File: config.mk
export PLATFORM = ihp-sg13g2
export DESIGN_NAME = armleo_axi_read_demux_flat
export DESIGN_NICKNAME = d
export VERILOG_FILES = /design/src/rtl/armleo_axi_read_demux_if.sv /design/src/rtl/armleo_axi_read_demux.sv /design/src/flat_wrapper.sv
export SDC_FILE = /design/constraint.sdc
export NUM_CORES = 1
export LEC_CHECK = 0
export ABC_AREA = 1
export BUFFER_PORTS_ARGS = -buffer_cell sg13g2_buf_1
export CORE_AREA = 20 20 144 147
export DETAILED_ROUTE_END_ITERATION = 6
export DIE_AREA = 0 0 164 167
export GPL_TIMING_DRIVEN = 0
export PLACE_DENSITY = 0.73
export REMOVE_ABC_BUFFERS = 1
export SETUP_SLACK_MARGIN = 0.05
export SLEW_MARGIN = 20
export SYNTH_ARGS = -nofsm -noshare
export SYNTH_HDL_FRONTEND = slang
export SYNTH_SLANG_ARGS = --single-unit
File: constraint.sdc
create_clock -name clk -period 0.8 [get_ports clk]
set_input_delay 0.12 -clock clk [delete_from_list [all_inputs] [get_ports clk]]
set_output_delay 0.12 -clock clk [all_outputs]
set_load 0.05 [all_outputs]
File: src/rtl/armleo_axi_read_demux_if.sv
// AXI4 read-channel bundle carrying N lanes packed side by side.
// One lane for the upstream host port, CLIENT_NUMBER lanes for the fan-out side.
interface armleo_axi_read_demux_if #(
    parameter int N          = 1,
    parameter int ADDR_WIDTH = 32,
    parameter int DATA_WIDTH = 32,
    parameter int ID_WIDTH   = 4
);
    logic [N-1:0]            arvalid;
    logic [N-1:0]            arready;
    logic [N*ADDR_WIDTH-1:0] araddr;
    logic [N*8-1:0]          arlen;
    logic [N*3-1:0]          arsize;
    logic [N*2-1:0]          arburst;
    logic [N*ID_WIDTH-1:0]   arid;
    logic [N-1:0]            arlock;
    logic [N*3-1:0]          arprot;

    logic [N-1:0]            rvalid;
    logic [N-1:0]            rready;
    logic [N*2-1:0]          rresp;
    logic [N-1:0]            rlast;
    logic [N*DATA_WIDTH-1:0] rdata;
    logic [N*ID_WIDTH-1:0]   rid;

    modport master (
        output arvalid, araddr, arlen, arsize, arburst, arid, arlock, arprot, rready,
        input  arready, rvalid, rresp, rlast, rdata, rid
    );

    modport slave (
        input  arvalid, araddr, arlen, arsize, arburst, arid, arlock, arprot, rready,
        output arready, rvalid, rresp, rlast, rdata, rid
    );
endinterface

File: src/rtl/armleo_axi_read_demux.sv
// Routes one AXI4 read host to one of CLIENT_NUMBER clients by address decode,
// one burst at a time; unmapped addresses are answered with a local DECERR burst.
module armleo_axi_read_demux #(
    parameter int CLIENT_NUMBER = 4,
    parameter int ADDR_WIDTH    = 32,
    parameter int DATA_WIDTH    = 32,
    parameter int ID_WIDTH      = 4,
    parameter logic [CLIENT_NUMBER*ADDR_WIDTH-1:0] CLIENT_BASE = '0,
    parameter logic [CLIENT_NUMBER*ADDR_WIDTH-1:0] CLIENT_MASK = '0,
    localparam int CLIENT_NUMBER_CLOG2 = $clog2(CLIENT_NUMBER)
) (
    input logic clk,
    input logic rst,
    armleo_axi_read_demux_if.slave  upstream_axi,
    armleo_axi_read_demux_if.master downstream_axi
);

    typedef enum logic [1:0] {
        IDLE  = 2'd0,
        FWD_R = 2'd1,
        ERR_R = 2'd2
    } state_t;

    state_t                         state_q, state_d;
    logic [CLIENT_NUMBER_CLOG2-1:0] sel_q, sel_d;
    logic [ID_WIDTH-1:0]            err_id_q, err_id_d;
    logic [7:0]                     err_len_q, err_len_d;
    logic [7:0]                     beat_cnt_q, beat_cnt_d;

    logic                           hit;
    logic [CLIENT_NUMBER_CLOG2-1:0] hit_idx;

    logic                           up_arready;
    logic                           up_rvalid;
    logic [1:0]                     up_rresp;
    logic                           up_rlast;
    logic [DATA_WIDTH-1:0]          up_rdata;
    logic [ID_WIDTH-1:0]            up_rid;
    logic [CLIENT_NUMBER-1:0]       ds_arvalid;
    logic [CLIENT_NUMBER-1:0]       ds_rready;

    // Scan from the top so the lowest matching index is the one left standing.
    always_comb begin
        hit     = 1'b0;
        hit_idx = '0;
        for (int i = CLIENT_NUMBER - 1; i >= 0; i--) begin
            if ((upstream_axi.araddr & CLIENT_MASK[i*ADDR_WIDTH +: ADDR_WIDTH])
                    == CLIENT_BASE[i*ADDR_WIDTH +: ADDR_WIDTH]) begin
                hit     = 1'b1;
                hit_idx = CLIENT_NUMBER_CLOG2'(i);
            end
        end
    end

    always_comb begin
        state_d    = state_q;
        sel_d      = sel_q;
        err_id_d   = err_id_q;
        err_len_d  = err_len_q;
        beat_cnt_d = beat_cnt_q;
        up_arready = 1'b0;
        up_rvalid  = 1'b0;
        up_rresp   = 2'b00;
        up_rlast   = 1'b0;
        up_rdata   = '0;
        up_rid     = '0;
        ds_arvalid = '0;
        ds_rready  = '0;

        unique case (state_q)
            IDLE: begin
                if (hit) begin
                    ds_arvalid[hit_idx] = upstream_axi.arvalid;
                    up_arready          = downstream_axi.arready[hit_idx];
                    if (upstream_axi.arvalid && downstream_axi.arready[hit_idx]) begin
                        sel_d   = hit_idx;
                        state_d = FWD_R;
                    end
                end else if (upstream_axi.arvalid) begin
                    up_arready = 1'b1;
                    err_id_d   = upstream_axi.arid;
                    err_len_d  = upstream_axi.arlen;
                    beat_cnt_d = '0;
                    state_d    = ERR_R;
                end
            end

            FWD_R: begin
                up_rvalid        = downstream_axi.rvalid[sel_q];
                up_rresp         = downstream_axi.rresp[int'(sel_q)*2 +: 2];
                up_rlast         = downstream_axi.rlast[sel_q];
                up_rdata         = downstream_axi.rdata[int'(sel_q)*DATA_WIDTH +: DATA_WIDTH];
                up_rid           = downstream_axi.rid[int'(sel_q)*ID_WIDTH +: ID_WIDTH];
                ds_rready[sel_q] = upstream_axi.rready;
                if (up_rvalid && upstream_axi.rready && up_rlast) begin
                    state_d = IDLE;
                end
            end

            ERR_R: begin
                up_rvalid = 1'b1;
                up_rresp  = 2'b11;
                up_rid    = err_id_q;
                up_rlast  = (beat_cnt_q == err_len_q);
                // Counter wraps only on the 256th beat, which is also the exit.
                if (upstream_axi.rready) begin
                    beat_cnt_d = beat_cnt_q + 8'd1;
                    if (up_rlast) begin
                        state_d = IDLE;
                    end
                end
            end

            default: state_d = IDLE;
        endcase

        if (rst) begin
            up_arready = 1'b0;
            up_rvalid  = 1'b0;
            up_rresp   = 2'b00;
            up_rlast   = 1'b0;
            up_rdata   = '0;
            up_rid     = '0;
            ds_arvalid = '0;
            ds_rready  = '0;
        end
    end

    always_ff @(posedge clk) begin
        if (rst) begin
            state_q    <= IDLE;
            sel_q      <= '0;
            beat_cnt_q <= '0;
        end else begin
            state_q    <= state_d;
            sel_q      <= sel_d;
            beat_cnt_q <= beat_cnt_d;
        end
    end

    // Captured DECERR attributes are only meaningful once ERR_R is entered.
    always_ff @(posedge clk) begin
        err_id_q  <= err_id_d;
        err_len_q <= err_len_d;
    end

    assign upstream_axi.arready = up_arready;
    assign upstream_axi.rvalid  = up_rvalid;
    assign upstream_axi.rresp   = up_rresp;
    assign upstream_axi.rlast   = up_rlast;
    assign upstream_axi.rdata   = up_rdata;
    assign upstream_axi.rid     = up_rid;

    assign downstream_axi.arvalid = ds_arvalid;
    assign downstream_axi.rready  = ds_rready;
    assign downstream_axi.araddr  = {CLIENT_NUMBER{upstream_axi.araddr}};
    assign downstream_axi.arlen   = {CLIENT_NUMBER{upstream_axi.arlen}};
    assign downstream_axi.arsize  = {CLIENT_NUMBER{upstream_axi.arsize}};
    assign downstream_axi.arburst = {CLIENT_NUMBER{upstream_axi.arburst}};
    assign downstream_axi.arid    = {CLIENT_NUMBER{upstream_axi.arid}};
    assign downstream_axi.arlock  = {CLIENT_NUMBER{upstream_axi.arlock}};
    assign downstream_axi.arprot  = {CLIENT_NUMBER{upstream_axi.arprot}};

endmodule

File: src/flat_wrapper.sv
// flat-port wrapper written by rule: the top's interface ports become plain ports
module armleo_axi_read_demux_flat 
#(
    parameter int CLIENT_NUMBER = 4,
    parameter int ADDR_WIDTH    = 32,
    parameter int DATA_WIDTH    = 32,
    parameter int ID_WIDTH      = 4,
    parameter logic [CLIENT_NUMBER*ADDR_WIDTH-1:0] CLIENT_BASE = '0,
    parameter logic [CLIENT_NUMBER*ADDR_WIDTH-1:0] CLIENT_MASK = '0,
    localparam int CLIENT_NUMBER_CLOG2 = $clog2(CLIENT_NUMBER)
)
  (clk, rst, upstream_axi_arvalid, upstream_axi_araddr, upstream_axi_arlen, upstream_axi_arsize, upstream_axi_arburst, upstream_axi_arid, upstream_axi_arlock, upstream_axi_arprot, upstream_axi_rready, upstream_axi_arready, upstream_axi_rvalid, upstream_axi_rresp, upstream_axi_rlast, upstream_axi_rdata, upstream_axi_rid, downstream_axi_arvalid, downstream_axi_araddr, downstream_axi_arlen, downstream_axi_arsize, downstream_axi_arburst, downstream_axi_arid, downstream_axi_arlock, downstream_axi_arprot, downstream_axi_rready, downstream_axi_arready, downstream_axi_rvalid, downstream_axi_rresp, downstream_axi_rlast, downstream_axi_rdata, downstream_axi_rid);
  armleo_axi_read_demux_if #(.N(1), .ADDR_WIDTH(ADDR_WIDTH), .DATA_WIDTH(DATA_WIDTH), .ID_WIDTH(ID_WIDTH)) upstream_axi_i ();
  armleo_axi_read_demux_if #(.N((4)), .ADDR_WIDTH(ADDR_WIDTH), .DATA_WIDTH(DATA_WIDTH), .ID_WIDTH(ID_WIDTH)) downstream_axi_i ();
  input logic clk;
  input logic rst;
  input wire logic [$bits(upstream_axi_i.arvalid)-1:0] upstream_axi_arvalid;
  input wire logic [$bits(upstream_axi_i.araddr)-1:0] upstream_axi_araddr;
  input wire logic [$bits(upstream_axi_i.arlen)-1:0] upstream_axi_arlen;
  input wire logic [$bits(upstream_axi_i.arsize)-1:0] upstream_axi_arsize;
  input wire logic [$bits(upstream_axi_i.arburst)-1:0] upstream_axi_arburst;
  input wire logic [$bits(upstream_axi_i.arid)-1:0] upstream_axi_arid;
  input wire logic [$bits(upstream_axi_i.arlock)-1:0] upstream_axi_arlock;
  input wire logic [$bits(upstream_axi_i.arprot)-1:0] upstream_axi_arprot;
  input wire logic [$bits(upstream_axi_i.rready)-1:0] upstream_axi_rready;
  output wire logic [$bits(upstream_axi_i.arready)-1:0] upstream_axi_arready;
  output wire logic [$bits(upstream_axi_i.rvalid)-1:0] upstream_axi_rvalid;
  output wire logic [$bits(upstream_axi_i.rresp)-1:0] upstream_axi_rresp;
  output wire logic [$bits(upstream_axi_i.rlast)-1:0] upstream_axi_rlast;
  output wire logic [$bits(upstream_axi_i.rdata)-1:0] upstream_axi_rdata;
  output wire logic [$bits(upstream_axi_i.rid)-1:0] upstream_axi_rid;
  output wire logic [$bits(downstream_axi_i.arvalid)-1:0] downstream_axi_arvalid;
  output wire logic [$bits(downstream_axi_i.araddr)-1:0] downstream_axi_araddr;
  output wire logic [$bits(downstream_axi_i.arlen)-1:0] downstream_axi_arlen;
  output wire logic [$bits(downstream_axi_i.arsize)-1:0] downstream_axi_arsize;
  output wire logic [$bits(downstream_axi_i.arburst)-1:0] downstream_axi_arburst;
  output wire logic [$bits(downstream_axi_i.arid)-1:0] downstream_axi_arid;
  output wire logic [$bits(downstream_axi_i.arlock)-1:0] downstream_axi_arlock;
  output wire logic [$bits(downstream_axi_i.arprot)-1:0] downstream_axi_arprot;
  output wire logic [$bits(downstream_axi_i.rready)-1:0] downstream_axi_rready;
  input wire logic [$bits(downstream_axi_i.arready)-1:0] downstream_axi_arready;
  input wire logic [$bits(downstream_axi_i.rvalid)-1:0] downstream_axi_rvalid;
  input wire logic [$bits(downstream_axi_i.rresp)-1:0] downstream_axi_rresp;
  input wire logic [$bits(downstream_axi_i.rlast)-1:0] downstream_axi_rlast;
  input wire logic [$bits(downstream_axi_i.rdata)-1:0] downstream_axi_rdata;
  input wire logic [$bits(downstream_axi_i.rid)-1:0] downstream_axi_rid;
  assign upstream_axi_i.arvalid = upstream_axi_arvalid;
  assign upstream_axi_i.araddr = upstream_axi_araddr;
  assign upstream_axi_i.arlen = upstream_axi_arlen;
  assign upstream_axi_i.arsize = upstream_axi_arsize;
  assign upstream_axi_i.arburst = upstream_axi_arburst;
  assign upstream_axi_i.arid = upstream_axi_arid;
  assign upstream_axi_i.arlock = upstream_axi_arlock;
  assign upstream_axi_i.arprot = upstream_axi_arprot;
  assign upstream_axi_i.rready = upstream_axi_rready;
  assign upstream_axi_arready = upstream_axi_i.arready;
  assign upstream_axi_rvalid = upstream_axi_i.rvalid;
  assign upstream_axi_rresp = upstream_axi_i.rresp;
  assign upstream_axi_rlast = upstream_axi_i.rlast;
  assign upstream_axi_rdata = upstream_axi_i.rdata;
  assign upstream_axi_rid = upstream_axi_i.rid;
  assign downstream_axi_arvalid = downstream_axi_i.arvalid;
  assign downstream_axi_araddr = downstream_axi_i.araddr;
  assign downstream_axi_arlen = downstream_axi_i.arlen;
  assign downstream_axi_arsize = downstream_axi_i.arsize;
  assign downstream_axi_arburst = downstream_axi_i.arburst;
  assign downstream_axi_arid = downstream_axi_i.arid;
  assign downstream_axi_arlock = downstream_axi_i.arlock;
  assign downstream_axi_arprot = downstream_axi_i.arprot;
  assign downstream_axi_rready = downstream_axi_i.rready;
  assign downstream_axi_i.arready = downstream_axi_arready;
  assign downstream_axi_i.rvalid = downstream_axi_rvalid;
  assign downstream_axi_i.rresp = downstream_axi_rresp;
  assign downstream_axi_i.rlast = downstream_axi_rlast;
  assign downstream_axi_i.rdata = downstream_axi_rdata;
  assign downstream_axi_i.rid = downstream_axi_rid;
  armleo_axi_read_demux #(.CLIENT_NUMBER(CLIENT_NUMBER), .ADDR_WIDTH(ADDR_WIDTH), .DATA_WIDTH(DATA_WIDTH), .ID_WIDTH(ID_WIDTH), .CLIENT_BASE(CLIENT_BASE), .CLIENT_MASK(CLIENT_MASK)) u_core (.clk(clk), .rst(rst), .upstream_axi(upstream_axi_i), .downstream_axi(downstream_axi_i));
endmodule
File: ihp-sg13g2_excerpts/config.mk
# Some lines of ihp-sg13g2/config.mk
# A value set with ?= is a default, which the design's own settings replace.
export DONT_USE_CELLS += \
sg13g2_lgcp_1 \
sg13g2_sighold \
sg13g2_slgcp_1 \
sg13g2_dfrbp_2
export CORE_MARGIN ?= 17.5
export PLACE_DENSITY ?= 0.65
export MIN_ROUTING_LAYER    ?= Metal2
export MAX_ROUTING_LAYER    ?= Metal5
File: ihp-sg13g2_excerpts/tech.lef
# Some lines of ihp-sg13g2/lef/sg13g2_tech.lef
LAYER Metal2
  TYPE ROUTING ;
  DIRECTION VERTICAL ;
  PITCH 0.48 ;
  WIDTH 0.20 ;
END Metal2
LAYER Metal3
  TYPE ROUTING ;
  DIRECTION HORIZONTAL ;
  PITCH 0.42 ;
  WIDTH 0.20 ;
END Metal3
LAYER Metal4
  TYPE ROUTING ;
  DIRECTION VERTICAL ;
  PITCH 0.48 ;
  WIDTH 0.20 ;
END Metal4
LAYER Metal5
  TYPE ROUTING ;
  DIRECTION HORIZONTAL ;
  PITCH 0.42 ;
  WIDTH 0.20 ;
END Metal5
# Some lines of ihp-sg13g2/lef/sg13g2_stdcell.lef
SITE CoreSite
  CLASS CORE ;
  SIZE 0.48 BY 3.78 ;
END CoreSite
File: ihp-sg13g2_excerpts/setRC.tcl
# Some lines of ihp-sg13g2/setRC.tcl
# kohm/um and pF/um, for estimates until the routed wires are extracted.
set_layer_rc -layer Metal2 -resistance 2.53519E-03 -capacitance 1.69121E-04
set_layer_rc -layer Metal3 -resistance 1.54329E-03 -capacitance 1.82832E-04
set_layer_rc -layer Metal4 -resistance 6.31424E-04 -capacitance 1.66454E-04
set_layer_rc -layer Metal5 -resistance 6.84051E-04 -capacitance 8.57431E-05
set_wire_rc -signal -resistance 2.07259E-03 -capacitance 1.73072E-04
set_wire_rc -clock -resistance 2.48603E-03 -capacitance 1.44812E-04
File: ihp-sg13g2_excerpts/cells.lib
/* Excerpt of the cell library that the flow read, with its values unchanged. It holds, for a
   selection of cell families, the type with the most instances after synthesis (run 1). It also
   covers part of the worst setup path after synthesis (run 1). Some of that path's arcs have their
   delay table, with only the index points near the path's slews and loads. Other cells, attributes
   and tables are omitted. */
/* ihp-sg13g2/lib/sg13g2_stdcell_typ_1p20V_25C.lib */
library (sg13g2_stdcell_typ_1p20V_25C) {
  delay_model : table_lookup;
  capacitive_load_unit (1,pf);
  leakage_power_unit : "1pW";
  time_unit : "1ns";
  voltage_unit : "1V";
  nom_temperature : 25;
  nom_voltage : 1.2;
  operating_conditions (sg13g2_stdcell_typ_1p20V_25C) {
    process : 1;
    temperature : 25;
    voltage : 1.2;
  }
  lu_table_template (TIMING_DELAY_7x7ds1) {
    variable_1 : input_net_transition;
    variable_2 : total_output_net_capacitance;
  }
  cell (sg13g2_and2_1) {
    area : 9.072;
    cell_leakage_power : 137.61;
    pin (X) {
      direction : "output";
      function : "(A*B)";
    }
    pin (A) {
      direction : "input";
      capacitance : 0.00254256;
    }
    pin (B) {
      direction : "input";
      capacitance : 0.00253612;
    }
  }
  cell (sg13g2_buf_1) {
    area : 7.2576;
    cell_leakage_power : 110.317;
    pin (X) {
      direction : "output";
      function : "A";
    }
    pin (A) {
      direction : "input";
      capacitance : 0.00226339;
    }
  }
  cell (sg13g2_dfrbpq_1) {
    area : 48.9888;
    pin (Q) {
      direction : "output";
      function : "IQ";
      timing () {
        related_pin : "CLK";
        timing_sense : non_unate;
        timing_type : rising_edge;
        cell_rise (TIMING_DELAY_7x7ds1) {
          index_1 ("0.0186, 0.0966");
          index_2 ("0.001, 0.0234");
          values ( \
            "0.156312, 0.221556", \
            "0.193883, 0.259702" \
          );
        }
      }
    }
    pin (CLK) {
      direction : "input";
      capacitance : 0.00276968;
    }
    pin (D) {
      direction : "input";
      capacitance : 0.00141962;
    }
    pin (RESET_B) {
      direction : "input";
      capacitance : 0.00508666;
    }
    ff (IQ,IQN) {
      clear : "RESET_B'";
      clocked_on : "CLK";
      next_state : "D";
    }
  }
  cell (sg13g2_inv_4) {
    area : 10.8864;
    pin (Y) {
      direction : "output";
      function : "!(A)";
      timing () {
        related_pin : "A";
        timing_sense : negative_unate;
        timing_type : combinational;
        cell_fall (TIMING_DELAY_7x7ds1) {
          index_1 ("0.0186, 0.0966");
          index_2 ("0.001, 0.0936");
          values ( \
            "0.0162646, 0.0721143", \
            "0.0319803, 0.117677" \
          );
        }
      }
    }
    pin (A) {
      direction : "input";
      capacitance : 0.0112211;
    }
  }
  cell (sg13g2_nand3_1) {
    area : 9.072;
    cell_leakage_power : 87.1848;
    pin (Y) {
      direction : "output";
      function : "!(A*B*C)";
    }
    pin (A) {
      direction : "input";
      capacitance : 0.00287977;
    }
    pin (B) {
      direction : "input";
      capacitance : 0.00300949;
    }
    pin (C) {
      direction : "input";
      capacitance : 0.00297917;
    }
  }
  cell (sg13g2_nor2b_1) {
    area : 9.072;
    pin (Y) {
      direction : "output";
      function : "!(A+!B_N)";
      timing () {
        related_pin : "A";
        timing_sense : negative_unate;
        timing_type : combinational;
        cell_rise (TIMING_DELAY_7x7ds1) {
          index_1 ("0.0186, 0.0966");
          index_2 ("0.0234, 0.039, 0.0648, 0.108");
          values ( \
            "0.168088, 0.258256, 0.406608, 0.655046", \
            "0.20336, 0.293643, 0.442558, 0.691437" \
          );
        }
      }
    }
    pin (A) {
      direction : "input";
      capacitance : 0.00292348;
    }
    pin (B_N) {
      direction : "input";
      capacitance : 0.00226593;
    }
  }
  cell (sg13g2_nor2b_2) {
    area : 12.7008;
    cell_leakage_power : 219.031;
    pin (Y) {
      direction : "output";
      function : "!(A+!B_N)";
      timing () {
        related_pin : "B_N";
        timing_sense : positive_unate;
        timing_type : combinational;
        cell_rise (TIMING_DELAY_7x7ds1) {
          index_1 ("0.0186, 0.0966, 0.174");
          index_2 ("0.001, 0.0468");
          values ( \
            "0.0785573, 0.213982", \
            "0.116584, 0.252127", \
            "0.14183, 0.278166" \
          );
        }
      }
    }
    pin (A) {
      direction : "input";
      capacitance : 0.00567165;
    }
    pin (B_N) {
      direction : "input";
      capacitance : 0.00268047;
    }
  }
}
; ---- Word-level counts from Yosys, hierarchy flattened
; Index checks and enable logic that the tools add are counted.
[word_totals]
register_bits = 10
inputBits = 221
out_inout_bits = 261
[classes]
addsub = 1
n_eq_ne = 6
n_mux = 21
n_reduce_logical = 7
[op_table]
columns = operator, count
row1 = $mux W32, 2
row2 = $mux W2, 5
row3 = $add A8 B1 Y8 const B, 1
row4 = $logic_not A8 Y1, 1
row5 = $mux W1, 8
row6 = $mux W4, 2
row7 = $ne A2 B1 Y1 const B, 3
row8 = $pmux W2 S3, 1
row9 = $pmux W1 S2, 2
row10 = $pmux W2 S2, 1
row11 = $reduce_and A4 Y1, 1
row12 = $logic_and A1 B1 Y1, 3
row13 = $eq A2 B1 Y1 const B, 1
row14 = $eq A2 B2 Y1 const B, 1
row15 = $logic_not A2 Y1, 1
row16 = $ne A2 B2 Y1 const B, 1
row17 = $reduce_and A2 Y1, 1

; ---- Longest topological paths before layout
; Gate-level depths: netlist (run 1).
[logic_depth]
word_depth = 4
mapped_depth = 4

; ---- Least setup slack after synthesis (run 1)
; OpenSTA, ideal clock, no wires.
[synth_path]
path_kind = register to output
from = register u_core.state_q[0]
to = output upstream_axi_rvalid
arrival_ns = 0.679
path_slack_ns = 0.001
stages_incl_launch_ff = 4
path_buffers = 0
path_cell_list = dfrbpq_1 > nor2b_2 > inv_4 > nor2b_1
[synth_via]
elab_chain_len = 3
word_cells_on_any_way = 4
[synth_lines]
columns = element, line
row1 = from (decl), armleo_axi_read_demux.sv:24  ; state_t state_q, state_d;
row2 = from (signal assigned), armleo_axi_read_demux.sv:135  ; state_q <= state_d;
row3 = $eq A2 B2 Y1 or $eq A2 B1 Y1 (tied branches), armleo_axi_read_demux.sv:70  ; unique case (state_q)
row4 = $pmux W1 S2 *, armleo_axi_read_demux.sv:70
row5 = $mux W1 *, armleo_axi_read_demux.sv:117  ; if (rst) begin
row6 = to (decl), flat_wrapper.sv:27  ; output wire logic [$bits(upstream_axi_i.rvalid)-1:0] upstream_axi_rvalid;
; Every way passes the cells marked *; elsewhere a longest branch is shown, timed or not.

; ---- Worst setup path in the final report (run 1)
[layout_path]
from = register u_core.state_q[0]
to = output upstream_axi_rid[1]
[layout_via]
elab_chain_len = 3
[layout_lines]
columns = element, line
row1 = $eq A2 B1 Y1, armleo_axi_read_demux.sv:70
row2 = $mux W4, -
row3 = $mux W4, armleo_axi_read_demux.sv:117
row4 = to (decl), flat_wrapper.sv:31  ; output wire logic [$bits(upstream_axi_i.rid)-1:0] upstream_axi_rid;
; Every way passes these cells.

; ---- Cells and area after synthesis (run 1), for the excerpt's cell types
[synth_cell_usage]
columns = lib_cell, count, area_um2
row1 = buf_1, 218, 1582.2
row2 = nor2b_2, 41, 520.7
row3 = and2_1, 2, 18.1
row4 = nand3_1, 2, 18.1
row5 = dfrbpq_1, 1, 49.0
row6 = inv_4, 1, 10.9
row7 = nor2b_1, 1, 9.1
row8 = other types (5), 9, 130.6
row9 = all cells, 275, 2338.8

; ---- Slew, load and delay along the worst setup path after synthesis (run 1)
; OpenSTA, ideal clock, no wires.
[synth_path_start]
path_kind = register to output
launch_clock_arrival_ns = 0.0000
[synth_arcs]
columns = lib_cell, pins, edge_in_out, input_transition_ns, output_load_pF, arc_delay_ns
row1 = dfrbpq_1, CLK to Q, rise to rise, 0.0000, 0.0057, 0.1611
row2 = nor2b_2, B_N to Y, rise to rise, 0.0353, 0.0145, 0.1267
row3 = inv_4, A to Y, rise to fall, 0.0780, 0.0365, 0.0584
row4 = nor2b_1, A to Y, fall to rise, 0.0435, 0.0500, 0.3329
[synth_capture]
arrival_ns = 0.6791
required_ns = 0.6800
path_slack_ns = 0.0009

==> results of run 1 <==
worst reg2reg max path: cells and delay by family, from the launching register on:
family / cells / stage delay (ns)
AND/OR/NAND/NOR: 3 / 0.24
buffers and inverters: 2 / 0.12
flip-flops: 1 / 0.16
path summary, 6_finish.rpt:
| check | to | start | cells past startpoint |
|---|---|---|---|
| worst max-delay path | upstream_axi_rid[1] | u_core.state_q[0] | 6 |
| worst max register to register | u_core.state_q[0] | u_core.state_q[0] | 5 |
| worst min register to register | u_core.state_q[0] | u_core.state_q[0] | 4 |
| worst min-delay path | downstream_axi_arlen[23] | upstream_axi_arlen[7] | 0 |
cell families after synthesis:
| group | synth area share [%] |
|---|---|
| buf+inv | 72.1 |
| flops | 2.09 |
| other cells | 0.621 |
| simple gates | 25.1 |
power by group through the flow:
| stage | Clock [W] | Combinational, W | Sequential [W] |
|---|---|---|---|
| 2_1_floorplan | 0 | 0.000250 | 0.0000738 |
| 3_3_place_gp | 0 | 0.000345 | 0.0000742 |
| 3_5_place_dp | 0 | 0.000355 | 0.0000743 |
| 4_1_cts | 0 | 0.000486 | 0.0000741 |
| 5_1_grt | 0 | 0.000540 | 0.0000741 |
final cells by class:
cell class	count	area (sq um)	area share, %
repair buffers	106	1620	69.8
flip-flops and latches	1	49.0	2.11
inverters	1	10.9	0.468
tie cells	7	50.8	2.18
multi-input cells	49	591	25.4
repair_timing:
item / 4_1_cts / 5_1_grt
setup endpoints to repair: 41 / 43
setup buffers: 5 / 9
resized for setup: 137 / 15
pin swaps: 0 / 0
gates cloned: 0 / 0
Yosys cell counts:
master / count / area, sq um
buf_1: 218 / 1580
nor2b_2: 41 / 521
buf_8: 4 / 94.3
and2_1: 2 / 18.1
nand2_1: 2 / 14.5
nand3_1: 2 / 18.1
dfrbpq_1: 1 / 49.0
inv_4: 1 / 10.9
nor2_1: 1 / 7.26
nor2b_1: 1 / 9.07
tiehi: 1 / 7.26
tielo: 1 / 7.26
per-layer routing:
metal | share of wire, % | track usage (%) | up-vias
Metal5 | 6.6 | 2.51 | -
Metal4 | 1.5 | 0.357 | 95
Metal3 | 36 | 12.3 | 94
Metal2 | 56 | 23.0 | 647
Metal1 | - | - | 376
stage by stage:
stage,total power (W),TNS [ns],setup WS (ns),cells
2_1_floorplan,0.000324,-1.65,-0.183,58
6_report,0.000596,-0.837,-0.0446,164
3_5_place_dp,0.000429,-15.51,-0.574,152
3_3_place_gp,0.000419,-6.21,-0.177,145
5_1_grt,0.000615,-2.35,-0.0861,164
4_1_cts,0.000560,-0.711,-0.0479,156
==> results.md, run 1 <==
* Hold Crit Class: in2out
* Post-route ant nets at 0
* Achievable clock frequency at 1.18 GHz
* Yosys warns at 3
* Total of max-cap violations at 0
* Max stage delay on crit path at 0.17 ns
* Reg2reg setup slack at about 0.15 ns
* Share of total power in combinational logic at 87.4%
* Synth unique cells at 12
* Mapped Area at between 2000 and 2500 sq um
* WP data required at roughly 0.68 ns
* P_comb at roughly 0.00052 W
* Top flop regs: u_core.state_q (1)
* Final instance area at roughly 2300 sq um
* Filler cells at about 1.1k
* Seq pwr at approximately 0.000074 W
* Tap cells at 0
* Max Fanout on Critical Path at 8
* Clk Latency, worst-skew pair at 0 ns
* Worst-Margin Slew at around 0.11 ns
* Crit end category: output pin
* Initial antenna violation count at 0
* PortBufs at 87
* Clock Skew at 0 ns
* Area Growth Syn to Fin at -0.543%
* WL Metal3 at 7.42 mm
* Mean post-synth cell area at around 8.5 sq um
* Violated checks: negative setup slack
* Sw power at about 0.00024 W
* Switching Share at 41.0%
* Outcome: complete, but fails checks
* Share of layout cells above drive strength 1 at between 50% and 60%
* Commonest cells after routing, fill and taps aside: 53 x buf_1, 45 x buf_8, 42 x nor2b_2
* Vias per cell at around 7.4
* Largest register FFs at 1
* DR iter-0 viols at between 80 and 90
* WL Metal4 at ~310 um
* Unrepaired setup endpoints after global routing: yes
* Starting Density at between 10% and 20%
* Die height at about 170 um
* Top power group: combinational logic
* Hold WS at between 0.2 and 0.25 ns
* Internal Dissipation at between 0.0003 and 0.0004 W
* # rows at 32
* DR pass1 iterations at 4
* IO Pins at 482
* Clock slew at reported path FFs at 0 ns
* Core area at between 10000 and 15000 sq um
* Sequential area share after synthesis at 2.09%
* Final #Nets at 387
* Min cycle time layout at between 0.8 and 0.9 ns
* CP bufs+invs at 4
* Routed Metal2 length at ~11 mm
* Largest reg by FF count: u_core.state_q
* Slew Viols, Final at 0
* CTS Hold Bufs at 0
* Final period utilization at 106%
* RePlAce Congestion at 0.617
* DR WL/cell at 125 um
* Slowest-stage cell, CP: dfrbpq_1
* Drc violations at 0
* Static Leak at between 800 and 900 nW
* Full die area at about 27000 sq um
* Wirelength, routed at around 20 mm
* Area after DPL at ~1400 sq um
* Commonest non-fill, non-tap cell in the layout: buf_1
* Crit-path leading delay family: buffers and inverters
* Reg power frac at between 10% and 20%
* Setup violators final at 33
* Detail Placement HPWL at about 19 mm
* Post-Synthesis Cells at between 200 and 300
* Max_slew headroom at a little over nine tenths
* Synthesis-stage register bit count at 1
* Vias in the first global route at between 1k and 1.5k
* Worst setup margin at -0.0446 ns
* Endpoints failing hold at 0
* Maximum VDD drop at approximately 1.6 mV
* Pwr Density at 256 nW/um^2
* Cell chain of the critical path: nor2b_2 -> inv_4 -> buf_4 -> buf_8 -> nor2b_2 -> buf_8
* Number of diodes at 0
* CP startpoint kind: flip-flop
* First-pass GRT wire length at roughly 22 mm
* Die X at roughly 160 um
* Via Count at approximately 1.2k
* GRT Residual Overflow at 0
* Largest net degree at the start of global routing at 9
* Crit path arrival time at 0.72 ns
* WS Path Type: reg2out
* Fin util at 15.5%
* Total GRT Usage at about a tenth
* Max-fanout violation count at 0
(Power assumes the default switching activity.)
==> run 2: changes to the inputs <==
- CTS_CLUSTER_SIZE: default -> 8
- SETUP_SLACK_MARGIN: 0.05 -> default
==> results.md, run 2 (synthesis gave the netlist of run 1 again) <==
* GRT Residual Overflow at 0
* Largest net degree at the start of global routing at 9
* Top flop regs: u_core.state_q (1)
* Static Leak at 825 nW
* Pwr Density at approximately 260 nW/um^2
* Share of layout cells above drive strength 1 at approximately three fifths
* Max stage delay on crit path at approximately 0.17 ns
* Area after DPL at approximately 1400 sq um
* Crit end category: output pin
* Core area at ~15000 sq um
* Power Total at roughly 0.00057 W
* CTS Hold Bufs at 0
* Final #Nets at around 380
* RePlAce Congestion at ~0.62
* Hold Crit Class: in2out
* Commonest cells after routing, fill and taps aside: 51 x buf_1, 42 x nor2b_2, 38 x buf_8
* Vias in the first global route at approximately 1.2k
* Internal Dissipation at 0.000332 W
* Crit path arrival time at ~0.73 ns
* Sw power at between 0.0002 and 0.00025 W
* Full die area at 27400 sq um
* Starting Density at approximately 16%
* Die height at 167 um
* WL Metal3 at about 7.3 mm
* Endpoints failing hold at 0
* # rows at 32
* P_comb at 0.000496 W
* Routed Metal2 length at around 11 mm
* Clock slew at reported path FFs at 0 ns
* Post-route ant nets at 0
* Reg power frac at 13.0%
* WP data required at 0.68 ns
* DR iter-0 viols at 50
* DR WL/cell at 128 um
* WL Metal4 at around 350 um
* Achievable clock frequency at about 1.2 GHz
* Filler cells at 1124
* Top power group: combinational logic
* Commonest non-fill, non-tap cell in the layout: buf_1
* Switching Share at a little over two fifths
* Largest reg by FF count: u_core.state_q
* Seq pwr at between 0.00007 and 0.00008 W
* Total of max-cap violations at 0
* Setup violators final at 24
* Initial antenna violation count at 0
* Max Fanout on Critical Path at 7
* Post-Place Worst Slack at -0.574 ns
* Cell chain of the critical path: nor2b_2 -> inv_4 -> buf_16 -> buf_1 -> nor2b_2 -> buf_8
* Final instance area at 2200 sq um
* Worst setup margin at -0.0468 ns
* Share of total power in combinational logic at 86.9%
* IO Pins at slightly below 500
* PortBufs at between 80 and 90
* Number of diodes at 0
* Wirelength, routed at approximately 20 mm
* Drc violations at 0
* Max-fanout violation count at 0
* Area Growth Syn to Fin at -5.97%
* Outcome: complete, but fails checks
* Slew Viols, Final at 0
* Final period utilization at 106%
* CP startpoint kind: flip-flop
* Fin util at between 10 and 15%
* Largest register FFs at 1
* Timing startpoint of the critical path: u_core.state_q[0]
* Max_slew headroom at 95.6%
* Detail Placement HPWL at around 19 mm
* Final setup TNS at -0.653 ns
* DR pass1 iterations at 4
* Cell mode on critical path: nor2b_2
* Vias per cell at about 7.6
* Violated checks: negative setup slack
* Unrepaired setup endpoints after global routing: yes
* Total GRT Usage at a little under a tenth
* Via Count at ~1.2k
* Die X at 164 um
* First-pass GRT wire length at roughly 22 mm
* Worst-Margin Slew at ~0.11 ns
* Critical R2R Launch: u_core.state_q[0]
* Maximum VDD drop at around 1.6 mV
* Clk Latency, worst-skew pair at 0 ns
* Tap cells at 0
* Min cycle time layout at 0.847 ns
* Hold Startpoint: upstream_axi_arlen[7]
* WS Path Type: reg2out
* Slowest-stage cell, CP: dfrbpq_1
* Clock Skew at 0 ns
==> run 2: cell count changes in the layout (fill, tap and decap cells not counted) <==
cell / previous run / this run
buf_1: 53 / 51
buf_2: 0 / 1
buf_4: 6 / 9
buf_8: 45 / 38
==> run 2: timing repair <==
item,4_1_cts,5_1_grt
setup buffers,3,6
setup endpoints to repair,41,43
pin swaps,0,0
resized for setup,114,26
==> run 2: power groups by stage <==
| stage | clock network (W) | logic, W | registers (W) |
|---|---|---|---|
| 2_1_floorplan | 0 | 0.000250 | 0.0000738 |
| 3_3_place_gp | 0 | 0.000345 | 0.0000742 |
| 3_5_place_dp | 0 | 0.000355 | 0.0000743 |
| 4_1_cts | 0 | 0.000454 | 0.0000741 |
| 5_1_grt | 0 | 0.000516 | 0.0000741 |
==> run 2: path summary, 6_finish.rpt <==
kind / to / slack [ns] / cells past startpoint
worst max-delay path: upstream_axi_rdata[10] / -0.05 / 6
worst min-delay path: downstream_axi_arlen[23] / 0.24 / 0
worst max register to register: u_core.state_q[0] / 0.15 / 5
worst min register to register: u_core.state_q[0] / 0.44 / 4
==> run 2: critical path: cells and delay by family (launching register included) <==
kind	cells	cell delay (ns)
buffers and inverters	4	0.35
AND/OR/NAND/NOR	2	0.20
flip-flops	1	0.17
==> run 2: final cells by class <==
type / count / area [sq um] / area share (%)
multi-input cells: 49 / 591 / 26.9
tie cells: 7 / 50.8 / 2.31
inverters: 1 / 10.9 / 0.495
repair buffers: 101 / 1500 / 68.1
flip-flops and latches: 1 / 49.0 / 2.23
==> run 2: metal layers <==
| metal | vias up | GRT usage, % | share of wire, % |
|---|---|---|---|
| Metal4 | 98 | 0.357 | 1.7 |
| Metal2 | 635 | 22.7 | 55 |
| Metal3 | 106 | 12.2 | 36 |
| Metal5 | - | 2.51 | 6.9 |
| Metal1 | 365 | - | - |
==> run 2: stage by stage <==
step | cells | hold slack (ns)
finish | 159 | 0.244
global route | 159 | 0.246
CTS | 154 | 0.254
detailed placement | 152 | 0.254
global placement | 145 | 0.254
floorplan | 58 | 0.227
==> run 3: changes to the inputs <==
- clock period: 0.8 -> 0.9 ns (I/O delays scaled with it)
==> results.md, run 3 (synthesis gave the netlist of run 1 again) <==
* Outcome: finished clean
* Share of layout cells above drive strength 1 at roughly 55%
* Post-route ant nets at 0
* Cell mode on critical path: buf_4
* Core area at 15000 sq um
* WL Metal3 at ~7.3 mm
* Achievable clock frequency at between 1 and 1.5 GHz
* Min cycle time layout at roughly 0.86 ns
* Die X at between 150 and 200 um
* Vias per cell at between 7 and 8
* Crit end category: output pin
* WL Metal4 at between 300 and 400 um
* Final #Nets at approximately 380
* Endpoints failing hold at 0
* Full die area at 27400 sq um
* Max stage delay on crit path at ~0.17 ns
* Area Growth Syn to Fin at -22.3%
* DR pass1 iterations at 4
* Maximum VDD drop at ~1.5 mV
* Commonest non-fill, non-tap cell in the layout: buf_1
* Final period utilization at about 96%
* Via Count at roughly 1.2k
* Worst reg2reg path depth at 4
* PortBufs at 87
* Hold WS at 0.274 ns
* Top flop regs: u_core.state_q (1)
* Setup violators final at 0
* Detail Placement HPWL at between 15 and 20 mm
* Die height at between 150 and 200 um
* Clock Skew at 0 ns
* WS Path Type: reg2out
* Worst-Margin Slew at around 0.24 ns
* DR WL/cell at roughly 130 um
* Power Total at 0.000451 W
* Sw power at between 0.0002 and 0.00025 W
* Commonest cells after routing, fill and taps aside: 53 x buf_1, 41 x nor2b_2, 17 x buf_2
* Routed Metal2 length at roughly 11 mm
* Tap cells at 0
* Top power group: combinational logic
* Max-fanout violation count at 0
* Largest register FFs at 1
* Clk Latency, worst-skew pair at 0 ns
* Cell Count, Final, Fillers Out at 155
* Cell chain of the critical path: nor2b_2 -> inv_4 -> buf_4 -> nor2b_1 -> buf_4
* Pwr Density at 248 nW/um^2
* Final setup TNS at 0 ns
* DR iter-0 viols at between 90 and 100
* RePlAce Congestion at roughly 0.62
* Initial antenna violation count at 0
* Clock slew at reported path FFs at 0 ns
* # rows at 32
* Slowest-stage cell, CP: dfrbpq_1
* Largest net degree at the start of global routing at 9
* Crit path arrival time at approximately 0.73 ns
* WHS Endpoint: downstream_axi_arlen[23]
* Vias in the first global route at around 1.2k
* Total of max-cap violations at 0
* Seq pwr at around 0.000066 W
* Drc violations at 0
* Static Leak at between 800 and 900 nW
* Wirelength, routed at 20.1 mm
* Reg power frac at roughly 15%
* Critical R2R Launch: u_core.state_q[0]
* Max Fanout on Critical Path at 8
* First-pass GRT wire length at between 20 and 25 mm
* CTS Hold Bufs at 0
* Hold Startpoint: upstream_axi_arlen[7]
* Share of total power in combinational logic at a little under nine tenths
* Slew Viols, Final at 0
* Total GRT Usage at under 10%
* CP startpoint kind: flip-flop
* Inst Count DP at ~150
* GRT Residual Overflow at 0
* IO Pins at roughly 480
* Top Metal Used: Metal5
* Max_slew headroom at between 90% and 100%
* Largest reg by FF count: u_core.state_q
* Hold path depth at 0
* Internal Dissipation at approximately 0.00025 W
* P_comb at about 0.00038 W
* Reg2reg setup slack at about 0.31 ns
* Number of diodes at 0
* WP data required at between 0.7 and 0.8 ns
* Hold Crit Class: in2out
* Unrepaired setup endpoints after global routing: yes
* Starting Density at between 10% and 20%
* R2r endpoint: u_core.state_q[0]
* Switching Share at about 45%
## run 3: changes by cell type in the layout (fill, tap and decap cells not counted), sizes merged
cell / previous run / this run
buf: 101 / 97
## run 3: power groups by stage
stage / Sequential, W / Clock, W / Combinational (W)
global route: 0.0000659 / 0 / 0.000401
CTS: 0.0000661 / 0 / 0.000356
detailed placement: 0.0000660 / 0 / 0.000315
global placement: 0.0000660 / 0 / 0.000306
floorplan: 0.0000656 / 0 / 0.000222
## run 3: worst max path at each step
stage	end	startpoint	slack, ns
final	upstream_axi_rvalid	u_core.state_q[0]	0.04
after CTS	upstream_axi_rdata[27]	u_core.state_q[0]	0.0004
after detailed placement	upstream_axi_rdata[27]	u_core.state_q[0]	-0.49
after global placement	upstream_axi_rdata[7]	u_core.state_q[0]	-0.09
after global routing	upstream_axi_rid[0]	u_core.state_q[0]	-0.008
after floorplan	upstream_axi_rvalid	u_core.state_q[0]	-0.1
## run 3: cell type report
type | instances | area [sq um]
fill | 1155 | 13200
inverter | 1 | 10.9
multi-input combinational | 49 | 588
sequential | 1 | 49.0
tie | 7 | 50.8
timing repair buffer | 97 | 1120
## run 3: what timing repair did
item | 4_1_cts | 5_1_grt
endpoints found under the setup margin | 41 | 36
hold endpoints to repair | 0 | 0
setup buffers | 2 | 2
resized for setup | 66 | 23
## run 3: metrics by stage
step                util (%)  cell area [sq um]  worst slack, ns
floorplan                  -                699          -0.0985
global placement        8.88               1330          -0.0924
detailed placement      9.22               1380           -0.489
CTS                     11.0               1650         0.000393
global route            12.1               1820         -0.00816
finish                  12.1               1820           0.0394
## run 3: per-layer routing
layer   vias to the layer above  GRT usage, %
Metal1                      359             -
Metal2                      633          22.3
Metal3                      103          12.2
Metal4                       94         0.357
Metal5                        -          2.51
## run 3: critical path, delay by kind of cell (launching register included)
kind	cells	cell delay, ns
AND/OR/NAND/NOR	2	0.22
buffers and inverters	3	0.33
flip-flops	1	0.17
